===== src/rtl/word_pattern_detector.sv =====
// Streaming word matcher: compares the most recent accepted letters against a
// programmable pattern with '?' wildcards and optional case folding.
module word_pattern_detector #(
  parameter int MAX_LEN = 8,
  parameter int CNT_W   = 8
) (
  input  logic                       clk,
  input  logic                       rst,
  input  logic [7:0]                 letter,
  input  logic                       letter_vld,
  input  logic                       nocase,
  input  logic                       cfg_we,
  input  logic [$clog2(MAX_LEN)-1:0] cfg_addr,
  input  logic [7:0]                 cfg_data,
  input  logic                       len_we,
  input  logic [$clog2(MAX_LEN):0]   len_data,
  input  logic                       cnt_clr,
  output logic                       eurika,
  output logic [CNT_W-1:0]           match_cnt
);

  localparam int AW = $clog2(MAX_LEN);
  localparam int LW = AW + 1;

  typedef logic [7:0] char_t;

  char_t             pat_q  [MAX_LEN];
  char_t             pat_d  [MAX_LEN];
  char_t             hist_q [MAX_LEN];
  char_t             hist_d [MAX_LEN];
  char_t             win    [MAX_LEN];
  logic [LW-1:0]     len_q, len_d;
  logic [LW-1:0]     fill_q, fill_d, fill_inc;
  logic [CNT_W-1:0]  cnt_q, cnt_d;
  logic              eurika_q, eurika_d;
  logic              cfg_any, accept, mismatch, hit;

  function automatic char_t reset_char(input int idx);
    char_t c;
    c = 8'h3F;
    if (MAX_LEN == 8) begin
      case (idx)
        0:       c = 8'h48; // H
        1:       c = 8'h4F; // O
        2:       c = 8'h4D; // M
        3:       c = 8'h45; // E
        4:       c = 8'h57; // W
        5:       c = 8'h4F; // O
        6:       c = 8'h52; // R
        7:       c = 8'h4B; // K
        default: c = 8'h3F;
      endcase
    end
    return c;
  endfunction

  function automatic char_t fold(input char_t c, input logic nc);
    return (nc && c >= 8'h61 && c <= 8'h7A) ? c - 8'h20 : c;
  endfunction

  function automatic logic ch_match(input char_t p, input char_t c, input logic nc);
    return (p == 8'h3F) || (fold(p, nc) == fold(c, nc));
  endfunction

  // NOTE: the pattern file is small and has a defined power-up value, so it is
  // reset like any other register rather than left as uninitialised storage.
  always_ff @(posedge clk) begin
    if (rst) begin
      for (int i = 0; i < MAX_LEN; i++) begin
        pat_q[i]  <= reset_char(i);
        hist_q[i] <= 8'h00;
      end
      len_q    <= LW'(MAX_LEN);
      fill_q   <= '0;
      cnt_q    <= '0;
      eurika_q <= 1'b0;
    end else begin
      pat_q    <= pat_d;
      hist_q   <= hist_d;
      len_q    <= len_d;
      fill_q   <= fill_d;
      cnt_q    <= cnt_d;
      eurika_q <= eurika_d;
    end
  end

  // NOTE: every combinational output gets a default first so no latch is inferred.
  always_comb begin
    pat_d    = pat_q;
    hist_d   = hist_q;
    len_d    = len_q;
    fill_d   = fill_q;
    cnt_d    = cnt_q;
    mismatch = 1'b0;

    cfg_any = cfg_we | len_we;
    accept  = letter_vld & ~cfg_any;

    // win[0] is the letter on offer, win[j] the one accepted j letters earlier.
    win[0] = letter;
    for (int j = 1; j < MAX_LEN; j++) win[j] = hist_q[j-1];

    fill_inc = (fill_q == LW'(MAX_LEN)) ? fill_q : fill_q + LW'(1);

    // Pattern index i lines up with window slot j when i + j + 1 == len.
    for (int i = 0; i < MAX_LEN; i++) begin
      for (int j = 0; j < MAX_LEN; j++) begin
        if ((i + j + 1 == int'(len_q)) && !ch_match(pat_q[i], win[j], nocase))
          mismatch = 1'b1;
      end
    end

    hit      = accept && (fill_inc >= len_q) && !mismatch;
    eurika_d = hit;

    if (cfg_we && (int'(cfg_addr) < MAX_LEN)) pat_d[cfg_addr] = cfg_data;

    if (len_we) begin
      if (len_data <= LW'(1))            len_d = LW'(1);
      else if (len_data > LW'(MAX_LEN))  len_d = LW'(MAX_LEN);
      else                               len_d = len_data;
    end

    if (cfg_any) begin
      fill_d = '0;
    end else if (accept) begin
      hist_d = win;
      fill_d = fill_inc;
    end

    if (cnt_clr)                   cnt_d = '0;
    else if (hit && cnt_q != '1)   cnt_d = cnt_q + CNT_W'(1);
  end

  assign eurika    = eurika_q;
  assign match_cnt = cnt_q;

endmodule


===== config.mk =====
export PLATFORM = ihp-sg13g2
export DESIGN_NAME = word_pattern_detector
export DESIGN_NICKNAME = d
export VERILOG_FILES = /design/src/rtl/word_pattern_detector.sv
export SDC_FILE = /design/constraint.sdc
export NUM_CORES = 1
export LEC_CHECK = 0
export BUFFER_PORTS_ARGS = -buffer_cell sg13g2_buf_2
export CAP_MARGIN = 25
export CORE_ASPECT_RATIO = 2
export CORE_UTILIZATION = 50
export CTS_BUF_LIST = sg13g2_buf_4
export CTS_CLUSTER_SIZE = 4
export DETAILED_ROUTE_END_ITERATION = 10
export GPL_ROUTABILITY_DRIVEN = 1
export PLACE_DENSITY = 0.71
export SLEW_MARGIN = 0
export SYNTH_ARGS = -nofsm -noshare
export SYNTH_HDL_FRONTEND = slang
export SYNTH_SLANG_ARGS = --single-unit

===== constraint.sdc =====
create_clock -name clk -period 2 [get_ports clk]
set_input_delay 0.2 -clock clk [delete_from_list [all_inputs] [get_ports clk]]
set_output_delay 0.2 -clock clk [all_outputs]
set_load 0.02 [all_outputs]

==> impl_summary.log, run 1 <==
INFO  metric fanout_violations = 1
INFO  metric floorplan.die.height = 356.2 um
INFO  metric hold_class = in -> reg
INFO  metric numPortBuffers = 38
INFO  metric syn_inst = 1777
INFO  metric critPathCaptureType = register
INFO  metric rsz0062_at_grt = true
INFO  metric post_synth.cell_area_avg = 14.51 um2
INFO  metric instances_no_fill = 2173
INFO  metric via_total_after_detailed_routing = 14365
INFO  metric worst_pin_slew = 0.4813 ns
INFO  metric well_tap_count = 0
INFO  metric dpl_cell_area = 0.02819 mm2
INFO  metric clk_root_buffer_cell = buf_4
INFO  metric start_kind = register
INFO  metric holdPathStages = 5
INFO  metric criticalPathCategory = reg -> reg
INFO  metric finish.instance_area = 0.02989 mm2
INFO  metric power_per_cell_area = 207.2 mW/mm2
INFO  metric synth_top_cells_by_area = dfrbpq_1 (26%), xnor2_1 (18%), xor2_1 (11%)
INFO  metric ys_warn_count = 1
INFO  metric first_global_vias = 13218
INFO  metric clkLatencyLatePin = 0.43 ns
INFO  metric fin_crit_sh = 111.1%
INFO  metric max_clock_freq = 450.1 MHz
INFO  metric core_area = 0.05075 mm2
INFO  metric mostFrequentLayoutCell = xnor2_1
INFO  metric detailedRoute.firstPassIterationCount = 5
INFO  metric chipWidth = 195.6 um
INFO  metric dieArea = 0.06965 mm2
INFO  metric areaGrowthSynthToFinish = 15.90%
INFO  metric cts_max_level = 5
INFO  metric netlist.area_leader.share = 26.03%
INFO  metric cts_buffers = 49
INFO  metric synth.yosys.seq_area_share = 26.03%
INFO  metric final_cell_mix = xnor2_1 (323), nand2_1 (243), buf_1 (199), xor2_1 (194), a21oi_1 (151)
INFO  metric grt_overflow = 0
INFO  metric antenna_violating_nets_post_route = 0
INFO  metric place_hpwl = 57.32 mm
INFO  metric rows = 84
INFO  metric leakage_power_total = 1487 nW
INFO  metric post-route-worst-setup-slack = -0.2219 ns
INFO  metric drt_first_iter_violations = 1350
INFO  metric cts_tree = done
INFO  metric place.detailed.instances = 2074
INFO  metric data_arrival_time_of_the_worst_path = 2.52 ns
INFO  metric final_weighted_congestion_in_routability_driven_placement = 0.6171
INFO  metric cts-root-to-sink-buffers = 3
INFO  metric post_route_cells_drive_above_1_share = 17.26%
INFO  metric synth_flop_cell = dfrbpq_1
INFO  metric start_util = 50.80%
INFO  metric detail_route.drc_violations = 0
INFO  metric path_max_fanout = 7
INFO  metric drt_wl_total = 69.58 mm
INFO  metric ir_drop = 4574 uV
INFO  metric timing.final.setup_violations = 9
INFO  metric yosys_register_bits = 137
INFO  metric grt_start_max_net_pins = 17
INFO  metric clock-sinks = 137
INFO  metric design.final.nets = 2196
INFO  metric period_needed = 2.222 ns
INFO  metric r2r_worst_path_depth = 13
INFO  metric mappedNetlistArea = 0.02578 mm2
INFO  metric grt_antenna_before_repair = 0
INFO  metric clk_pin_slew = 0.04 ns
INFO  metric synth_area_leader_cell = dfrbpq_1
INFO  metric timing.max_cap.violations = 0
INFO  metric synth_cell_type_count = 34
INFO  metric viasPerCell = 6.611
INFO  metric global_route.usage.total = 13.18%
INFO  metric hold_viol_final = 0
INFO  metric fillerInstances = 2769
INFO  metric timing.max_slew.rel_slack = 80.81%
INFO  metric outcome = finished with violations
INFO  metric worst_endpoint_required_time = 2.29 ns
INFO  metric grt_pass1_wl = 101.3 mm
INFO  metric diodes = 0
INFO  metric num_io_pins = 39
INFO  metric finalClockSkew = 0.02646 ns
INFO  metric route.detailed.wl_per_inst = 32.02 um
INFO  metric slew_viol_final = 0
INFO  metric violations = max-fanout violations, negative setup slack
-- Yosys cell counts, types with 15 or more instances --
| cell | count |
|---|---|
| a21o_1 | 19 |
| a21oi_1 | 157 |
| a221oi_1 | 17 |
| and2_1 | 29 |
| buf_1 | 72 |
| buf_2 | 68 |
| buf_4 | 68 |
| buf_8 | 54 |
| dfrbpq_1 | 137 |
| nand2_1 | 243 |
| nand2b_1 | 32 |
| nand3_1 | 45 |
| nand3b_1 | 20 |
| nand4_1 | 69 |
| nor2_1 | 47 |
| nor3_1 | 28 |
| nor4_1 | 72 |
| nor4_2 | 18 |
| o21ai_1 | 15 |
| xnor2_1 | 323 |
| xor2_1 | 194 |
-- worst max-delay path, cell delays in order (launching register included) --
cell and delay, ns:
dfrbpq_2 0.20, buf_8 0.08, a21o_1 0.13, a221oi_1 0.16, nand2b_2 0.17, buf_2 0.11
xnor2_1 0.13, a21oi_2 0.11, nor4_2 0.15, a21oi_2 0.11, or4_1 0.29, buf_8 0.12
nor4_2 0.15, mux2_1 0.19
-- layout make-up --
class / instances / area, um2 / share of cell area, %
inverters: 9 / 48.99 / 0.1639
repair buffers: 466 / 5576 / 18.66
clock buffers: 49 / 711.2 / 2.380
multi-input cells: 1366 / 15750 / 52.71
flip-flops and latches: 137 / 6753 / 22.60
clock inverters: 9 / 48.99 / 0.1639
tie cells: 137 / 994.3 / 3.327
-- where the power goes --
part           internal (mW)  switching [mW]  total [mW]
Combinational          0.338           0.431       0.769
Sequential              3.68          0.0394        3.71
Clock                  0.908           0.798        1.71
Total                   4.92            1.27        6.19
-- logic make-up (layout without fill, tap and decap cells) --
family | Yosys count | count (layout) | synth area share [%]
XOR/XNOR | 517 | 517 | 29.10
AND/OR/NAND/NOR | 627 | 627 | 22.31
multiplexers | 9 | 9 | 0.6333
AO/OA/AOI/OAI | 213 | 213 | 8.169
flip-flops | 137 | 137 | 26.03
other | 1 | 137 | 0.02815
buffers and inverters | 273 | 533 | 13.73
-- timing repair --
action / CTS / global route
gates resized for setup: 61 / 20
endpoints found under the hold margin: 10 / 3
gates cloned: 0 / 0
endpoints found under the setup margin: 9 / 9
setup buffers: 21 / 8
hold buffers: 10 / 2
pin swaps: 17 / 20
-- worst paths after layout --
kind | startpoint | endpoint | slack (ns)
max | hist_q[10] | match_cnt[5] | -0.22
min | len_data[0] | len_q[0] | 0.06
max reg2reg | hist_q[10] | match_cnt[5] | -0.22
min reg2reg | pat_q[45] | pat_q[45] | 0.33
-- flip-flops by register name, indices dropped and copies added (netlist names) --
signal,count
pat_q,64
eurika,1
match_cnt,8
hist_q,56
fill_q,4
len_q,4
-- routing by layer --
layer	global-route usage [%]	wire length, um
Metal2	35.55	33480
Metal3	14.09	21420
Metal4	6.347	14610
Metal5	0	64
-- stage by stage --
| step | TNS (ns) | power (mW) | utilization [%] | worst slack (ns) | hold WS, ns |
|---|---|---|---|---|---|
| floorplan | 0 | 4.250 | - | 0.1698 | 0.2834 |
| global placement | -2.398 | 4.439 | 55.54 | -0.2716 | 0.3105 |
| detailed placement | -2.901 | 4.459 | 55.54 | -0.3325 | 0.3164 |
| CTS | -0.7740 | 6.168 | 58.40 | -0.1142 | 0.002462 |
| global route | -1.991 | 6.389 | 58.88 | -0.2695 | 0.01842 |
| finish | -1.579 | 6.191 | 58.88 | -0.2219 | 0.06470 |
(Power assumes the default switching activity.)
==> run 2, diff against run 1 <==
- MAX_ROUTING_LAYER: unset -> Metal4
==> impl_summary.log, run 2 (synthesized netlist as in run 1, its figures left out) <==
INFO  metric areaGrowthSynthToFinish = 15.90% (unchanged)
INFO  metric data_arrival_time_of_the_worst_path = 2.51 ns (about the same)
INFO  metric criticalPathCategory = reg -> reg
INFO  metric r2r_slack = -0.21 ns (+0.02 ns)
INFO  metric worst_endpoint_required_time = 2.30 ns (about the same)
INFO  metric grt_antenna_before_repair = 0 (unchanged)
INFO  metric routed_length_on_metal2 = 33.28 mm (-0.60%)
INFO  metric num_io_pins = 39 (unchanged)
INFO  metric antenna_violating_nets_post_route = 0 (unchanged)
INFO  metric fillerInstances = 2769 (unchanged)
INFO  metric critical_path.reg2reg.startpoint = pat_q[27]
INFO  metric leakage_power_total = 1487 nW (unchanged)
INFO  metric worst_pin_slew = 0.4805 ns (-0.0008233 ns)
INFO  metric holdPathStages = 5 (unchanged)
INFO  metric mostFrequentLayoutCell = xnor2_1
INFO  metric drt_wl_total = 69.51 mm (-0.10%)
INFO  metric max_ffs_per_register = 64 (unchanged)
INFO  metric instances_no_fill = 2173 (unchanged)
INFO  metric clk_root_buffer_cell = buf_4
INFO  metric switching_share = 20.53% (+0.045 points)
INFO  metric viasPerCell = 6.595 (-0.24%)
INFO  metric timing.final.setup_violations = 9 (unchanged)
INFO  metric outcome = finished with violations
INFO  metric cellInternalPower = 4.921 mW (about the same)
INFO  metric slew_viol_final = 0 (unchanged)
INFO  metric global_route.usage.total = 18.26% (+5.1 points)
INFO  metric dr_wl_metal4 = 14.79 mm (+1.2%)
INFO  metric clockPowerShare = 27.6% (about the same)
INFO  metric numPortBuffers = 38 (unchanged)
INFO  metric max_clock_freq = 453.4 MHz (+0.74%)
INFO  metric place.detailed.instances = 2074 (unchanged)
INFO  metric detail_route.drc_violations = 0 (unchanged)
INFO  metric start_util = 50.80% (unchanged)
INFO  metric via_total_after_detailed_routing = 14331 (-0.24%)
INFO  metric hold_viol_final = 0 (unchanged)
INFO  metric whs = 0.05803 ns (-0.006678 ns)
INFO  metric clkLatencyLatePin = 0.44 ns (about the same)
INFO  metric power.share.combinational = 12.4% (about the same)
INFO  metric clk_pin_slew = 0.04 ns (about the same)
INFO  metric route.detailed.wl_per_inst = 31.99 um (-0.10%)
INFO  metric final_cell_mix = xnor2_1 (323), nand2_1 (243), buf_1 (199), xor2_1 (194), a21oi_1 (151)
INFO  metric highest_layer = Metal4
INFO  metric timing.max_cap.violations = 0 (unchanged)
INFO  metric cts-root-to-sink-buffers = 3 (unchanged)
INFO  metric clock-sinks = 137 (unchanged)
INFO  metric critPathCaptureType = register
INFO  metric power.share.sequential = 60.0% (about the same)
INFO  metric post-route-util = 58.88% (unchanged)
INFO  metric place_worst_setup_slack = -0.3325 ns (unchanged)
INFO  metric wl_metal3 = 21.44 mm (about the same)
INFO  metric timing.rr.end = match_cnt[5]
INFO  metric hold_end = len_q[0]
INFO  metric place_hpwl = 57.32 mm (unchanged)
INFO  metric ir_drop = 4571 uV (about the same)
INFO  metric path_max_fanout = 7 (unchanged)
INFO  metric drt_first_iter_violations = 1276 (-5.5%)
INFO  metric period_needed = 2.206 ns (-0.01630 ns)
INFO  metric worst_hold_startpoint = len_data[0]
INFO  metric core_area = 0.05075 mm2 (unchanged)
INFO  metric design.final.nets = 2196 (unchanged)
INFO  metric diodes = 0 (unchanged)
INFO  metric rsz0062_at_grt = true
INFO  metric chipWidth = 195.6 um (unchanged)
INFO  metric cts_tree = done
INFO  metric rows = 84 (unchanged)
INFO  metric cts_buffers = 49 (unchanged)
INFO  metric post-route-worst-setup-slack = -0.2056 ns (+0.01630 ns)
INFO  metric grt_start_max_net_pins = 17 (unchanged)
INFO  metric dieArea = 0.06965 mm2 (unchanged)
INFO  metric timing.max_slew.rel_slack = 80.84% (about the same)
INFO  metric r2r_worst_path_depth = 13 (unchanged)
INFO  metric grt_overflow = 0 (unchanged)
INFO  metric setup_total_negative_slack = -1.422 ns (+0.1568 ns)
INFO  metric start_kind = register
INFO  metric finalClockSkew = 0.02831 ns (+0.001846 ns)
INFO  metric fin_crit_sh = 110.3% (-0.82 points)
INFO  metric power_per_cell_area = 207.3 mW/mm2 (about the same)
INFO  metric cts_max_level = 5 (unchanged)
INFO  metric grt_pass1_wl = 101.4 mm (+0.16%)
INFO  metric largest_register_by_flop_count = pat_q
INFO  metric floorplan.die.height = 356.2 um (unchanged)
INFO  metric post_route_cells_drive_above_1_share = 17.26% (unchanged)
INFO  metric hold_class = in -> reg
INFO  metric net_switching_power = 1.272 mW (+0.28%)
INFO  metric fanout_violations = 1 (unchanged)
INFO  metric violations = max-fanout violations, negative setup slack
INFO  metric detailedRoute.firstPassIterationCount = 5 (unchanged)
INFO  metric final_weighted_congestion_in_routability_driven_placement = 0.7783 (+26%)
INFO  metric first_global_vias = 13260 (+0.32%)
INFO  metric well_tap_count = 0 (unchanged)
run 2: cell counts in the layout (fill, tap and decap cells not counted):
Identical to the previous run, type by type.
run 2: critical path, cell delays in order (launching register included):
cell and delay [ns]:
dfrbpq_2 0.24, and2_1 0.10, a221oi_1 0.16, nand2b_1 0.11, buf_4 0.12, buf_2 0.11
xnor2_1 0.13, a21oi_2 0.11, nor4_2 0.15, a21oi_2 0.10, or4_1 0.28, buf_8 0.12
nor4_2 0.15, mux2_1 0.19
run 2: cell type report:
cell class / count / area, um2 / share of cell area, %
timing repair buffer: 466 / 5576 / 18.66
tie: 137 / 994.3 / 3.327
sequential: 137 / 6753 / 22.60
multi-input combinational: 1366 / 15750 / 52.71
clock inverter: 9 / 48.99 / 0.1639
inverter: 9 / 48.99 / 0.1639
clock buffer: 49 / 711.2 / 2.380
run 2: how the worst max path moves through the flow:
stage | start | to | slack, ns | cells after the start
after detailed placement | nocase | match_cnt[5] | -0.33 | 15
final | pat_q[27] | match_cnt[5] | -0.21 | 13
after global placement | nocase | match_cnt[3] | -0.27 | 14
after global routing | hist_q[18] | match_cnt[6] | -0.27 | 16
after CTS | hist_q[8] | match_cnt[5] | -0.11 | 13
after floorplan | pat_q[33] | match_cnt[3] | 0.17 | 13
run 2: power groups by stage:
stage	combinational, mW	clock (mW)	sequential [mW]
after floorplan	0.530	0	3.72
after global placement	0.689	0	3.75
after detailed placement	0.707	0	3.75
after CTS	0.737	1.72	3.71
after global routing	0.820	1.85	3.71
final	0.770	1.71	3.71
run 2: what timing repair did:
| item | 4_1_cts | 5_1_grt |
|---|---|---|
| pin swaps | 17 | 20 |
| cloned | 0 | 0 |
| endpoints found under the hold margin | 10 | 3 |
| hold buffers | 10 | 2 |
| endpoints found under the setup margin | 9 | 9 |
| setup buffers | 21 | 8 |
| resized for setup | 61 | 20 |
run 2: routing by layer:
metal	track usage (%)	vias to the layer above
Metal3	14.06	1221
Metal5	-	-
Metal1	-	6575
Metal4	6.290	0
Metal2	35.67	6535
run 2: metrics by stage:
stage,power (mW),cell area (um2)
after global routing,6.388,29890
after floorplan,4.250,26770
after detailed placement,4.459,28190
after CTS,6.168,29640
after global placement,4.439,28190
final,6.195,29890
==> run 3, diff against run 2 <==
- ABC_CLOCK_PERIOD_IN_PS: unset -> 2000
- CORE_UTILIZATION: 50 -> 56
- PLACE_DENSITY: 0.71 -> 0.78
==> impl_summary.log, run 3 (synthesized netlist as in run 1, its figures left out) <==
INFO  metric power_per_cell_area = 208.6 mW/mm2 (+0.62%)
INFO  metric hold_viol_final = 0 (unchanged)
INFO  metric clock-sinks = 137 (unchanged)
INFO  metric diodes = 0 (unchanged)
INFO  metric via_total_after_detailed_routing = 14181 (-1.0%)
INFO  metric worst_pin_slew = 0.5378 ns (+0.05731 ns)
INFO  metric num_io_pins = 39 (unchanged)
INFO  metric outcome = finished with violations
INFO  metric clk_pin_slew = 0.05 ns (about the same)
INFO  metric start_kind = register
INFO  metric areaGrowthSynthToFinish = 14.84%
INFO  metric finalClockSkew = 0.02494 ns (-0.003373 ns)
INFO  metric timing.max_cap.violations = 0 (unchanged)
INFO  metric detail_route.drc_violations = 0 (unchanged)
INFO  metric ir_drop = 4499 uV (-1.6%)
INFO  metric place.detailed.instances = 2055 (-0.92%)
INFO  metric worst_endpoint_required_time = 2.30 ns (about the same)
INFO  metric setup_total_negative_slack = -0.6554 ns (+0.7669 ns)
INFO  metric max_clock_freq = 474.2 MHz (+4.6%)
INFO  metric global_route.usage.total = 18.95% (+0.68 points)
INFO  metric grt_antenna_before_repair = 0 (unchanged)
INFO  metric drt_wl_total = 66.30 mm (-4.6%)
INFO  metric largest_register_by_flop_count = pat_q
INFO  metric drt_first_iter_violations = 1566 (+23%)
INFO  metric criticalPathCategory = reg -> reg
INFO  metric fin_crit_sh = 105.4% (-4.9 points)
INFO  metric instances_no_fill = 2136 (-1.7%)
INFO  metric mostFrequentLayoutCell = xnor2_1
INFO  metric violations = max-fanout violations, negative setup slack
INFO  metric viasPerCell = 6.639 (+0.67%)
INFO  metric floorplan.die.height = 338.5 um (-5.0%)
INFO  metric chipWidth = 186.7 um (-4.5%)
INFO  metric rows = 79 (-6.0%)
INFO  metric start_util = 57.11% (+6.3 points)
INFO  metric dieArea = 0.06320 mm2 (-9.3%)
INFO  metric well_tap_count = 0 (unchanged)
INFO  metric leakage_power_total = 1181 nW (-21%)
INFO  metric rsz0062_at_grt = true
INFO  metric grt_pass1_wl = 98.19 mm (-3.2%)
INFO  metric post-route-util = 65.58% (+6.7 points)
INFO  metric detailedRoute.firstPassIterationCount = 5 (unchanged)
INFO  metric period_needed = 2.109 ns (-0.09702 ns)
INFO  metric final_weighted_congestion_in_routability_driven_placement = 0.7394 (-5.0%)
INFO  metric clk_root_buffer_cell = buf_4
INFO  metric first_global_vias = 13304 (+0.33%)
INFO  metric final_cell_mix = xnor2_1 (323), nand2_1 (243), xor2_1 (194), buf_1 (188), a21oi_1 (145)
INFO  metric grt_start_max_net_pins = 17 (unchanged)
INFO  metric cts_max_level = 5 (unchanged)
INFO  metric timing.final.setup_violations = 9 (unchanged)
INFO  metric place_hpwl = 53.38 mm (-6.9%)
INFO  metric critPathCaptureType = register
INFO  metric fanout_violations = 1 (unchanged)
INFO  metric timing.max_slew.rel_slack = 78.55% (-2.3 points)
INFO  metric antenna_violating_nets_post_route = 0 (unchanged)
INFO  metric hold_class = in -> reg
INFO  metric route.detailed.wl_per_inst = 31.04 um (-3.0%)
INFO  metric data_arrival_time_of_the_worst_path = 2.41 ns (-0.10 ns)
INFO  metric path_max_fanout = 8 (+1)
INFO  metric cts-root-to-sink-buffers = 3 (unchanged)
INFO  metric max_ffs_per_register = 64 (unchanged)
INFO  metric numPortBuffers = 38 (unchanged)
INFO  metric core_area = 0.04515 mm2 (-11%)
INFO  metric clkLatencyLatePin = 0.44 ns (about the same)
INFO  metric design.final.nets = 2159 (-1.7%)
INFO  metric cts_buffers = 49 (unchanged)
INFO  metric post_route_cells_drive_above_1_share = 18.12% (+0.86 points)
INFO  metric post-route-worst-setup-slack = -0.1086 ns (+0.09702 ns)
INFO  metric grt_overflow = 0 (unchanged)
INFO  metric cts_tree = done
INFO  metric slew_viol_final = 0 (unchanged)
run 3: cell types whose count changed in the layout (fill, tap and decap cells not counted), sizes merged:
cell / change
buf: -33
dlygate4sd3: -4
run 3: per-layer routing:
metal	wire length, um	GRT usage (%)	vias to the layer above
Metal1	-	-	6499
Metal3	21150	15.68	1334
Metal5	0	-	-
Metal2	31290	35.84	6348
Metal4	13860	6.009	0
run 3: cell type report:
cell class              instances  area (um2)
multi-input cells            1366       15960
fillers                      2180       15540
flip-flops and latches        137        6773
repair buffers                429        5079
tie cells                     137       994.3
clock buffers                  49       711.2
clock inverters                 9       48.99
inverters                       9       48.99
run 3: where the power goes:
| part | switching [mW] | internal (mW) |
|---|---|---|
| clock network | 0.789 | 0.908 |
| registers | 0.0364 | 3.68 |
| logic | 0.432 | 0.331 |
run 3: final timing paths:
check,startpoint,endpoint,slack [ns],cells past startpoint
hold / removal,cfg_data[1],pat_q[41],0.05,3
setup reg to reg,hist_q[22],match_cnt[3],-0.11,11
hold reg to reg,pat_q[37],pat_q[37],0.32,2
setup / recovery,hist_q[22],match_cnt[3],-0.11,11
run 3: timing repair:
| action | CTS | global route |
|---|---|---|
| hold endpoints to repair | 6 | 2 |
| pin swaps | 22 | 12 |
| setup buffers | 11 | 4 |
| endpoints found under the setup margin | 9 | 9 |
| resized for setup | 51 | 53 |
| hold buffers | 6 | 2 |
run 3: per-stage QoR:
step	cell area, um2	hold WS (ns)	setup WS (ns)	total power [mW]
after floorplan	26770	0.2834	0.1698	4.250
after global placement	27990	0.3085	-0.2519	4.433
after detailed placement	27990	0.3133	-0.3023	4.456
after CTS	29190	0.003727	-0.08570	6.141
after global routing	29610	0.01246	-0.2301	6.380
final	29610	0.05370	-0.1086	6.176
run 3: critical path: stages (launching register included):
cell and delay [ns]:
dfrbpq_1 0.23, buf_2 0.18, xnor2_1 0.12, nand4_1 0.17, nor4_2 0.20, a21oi_1 0.14, nor4_2 0.11, a21oi_1 0.09
or4_1 0.26, buf_8 0.11, nor4_2 0.16, mux2_1 0.19
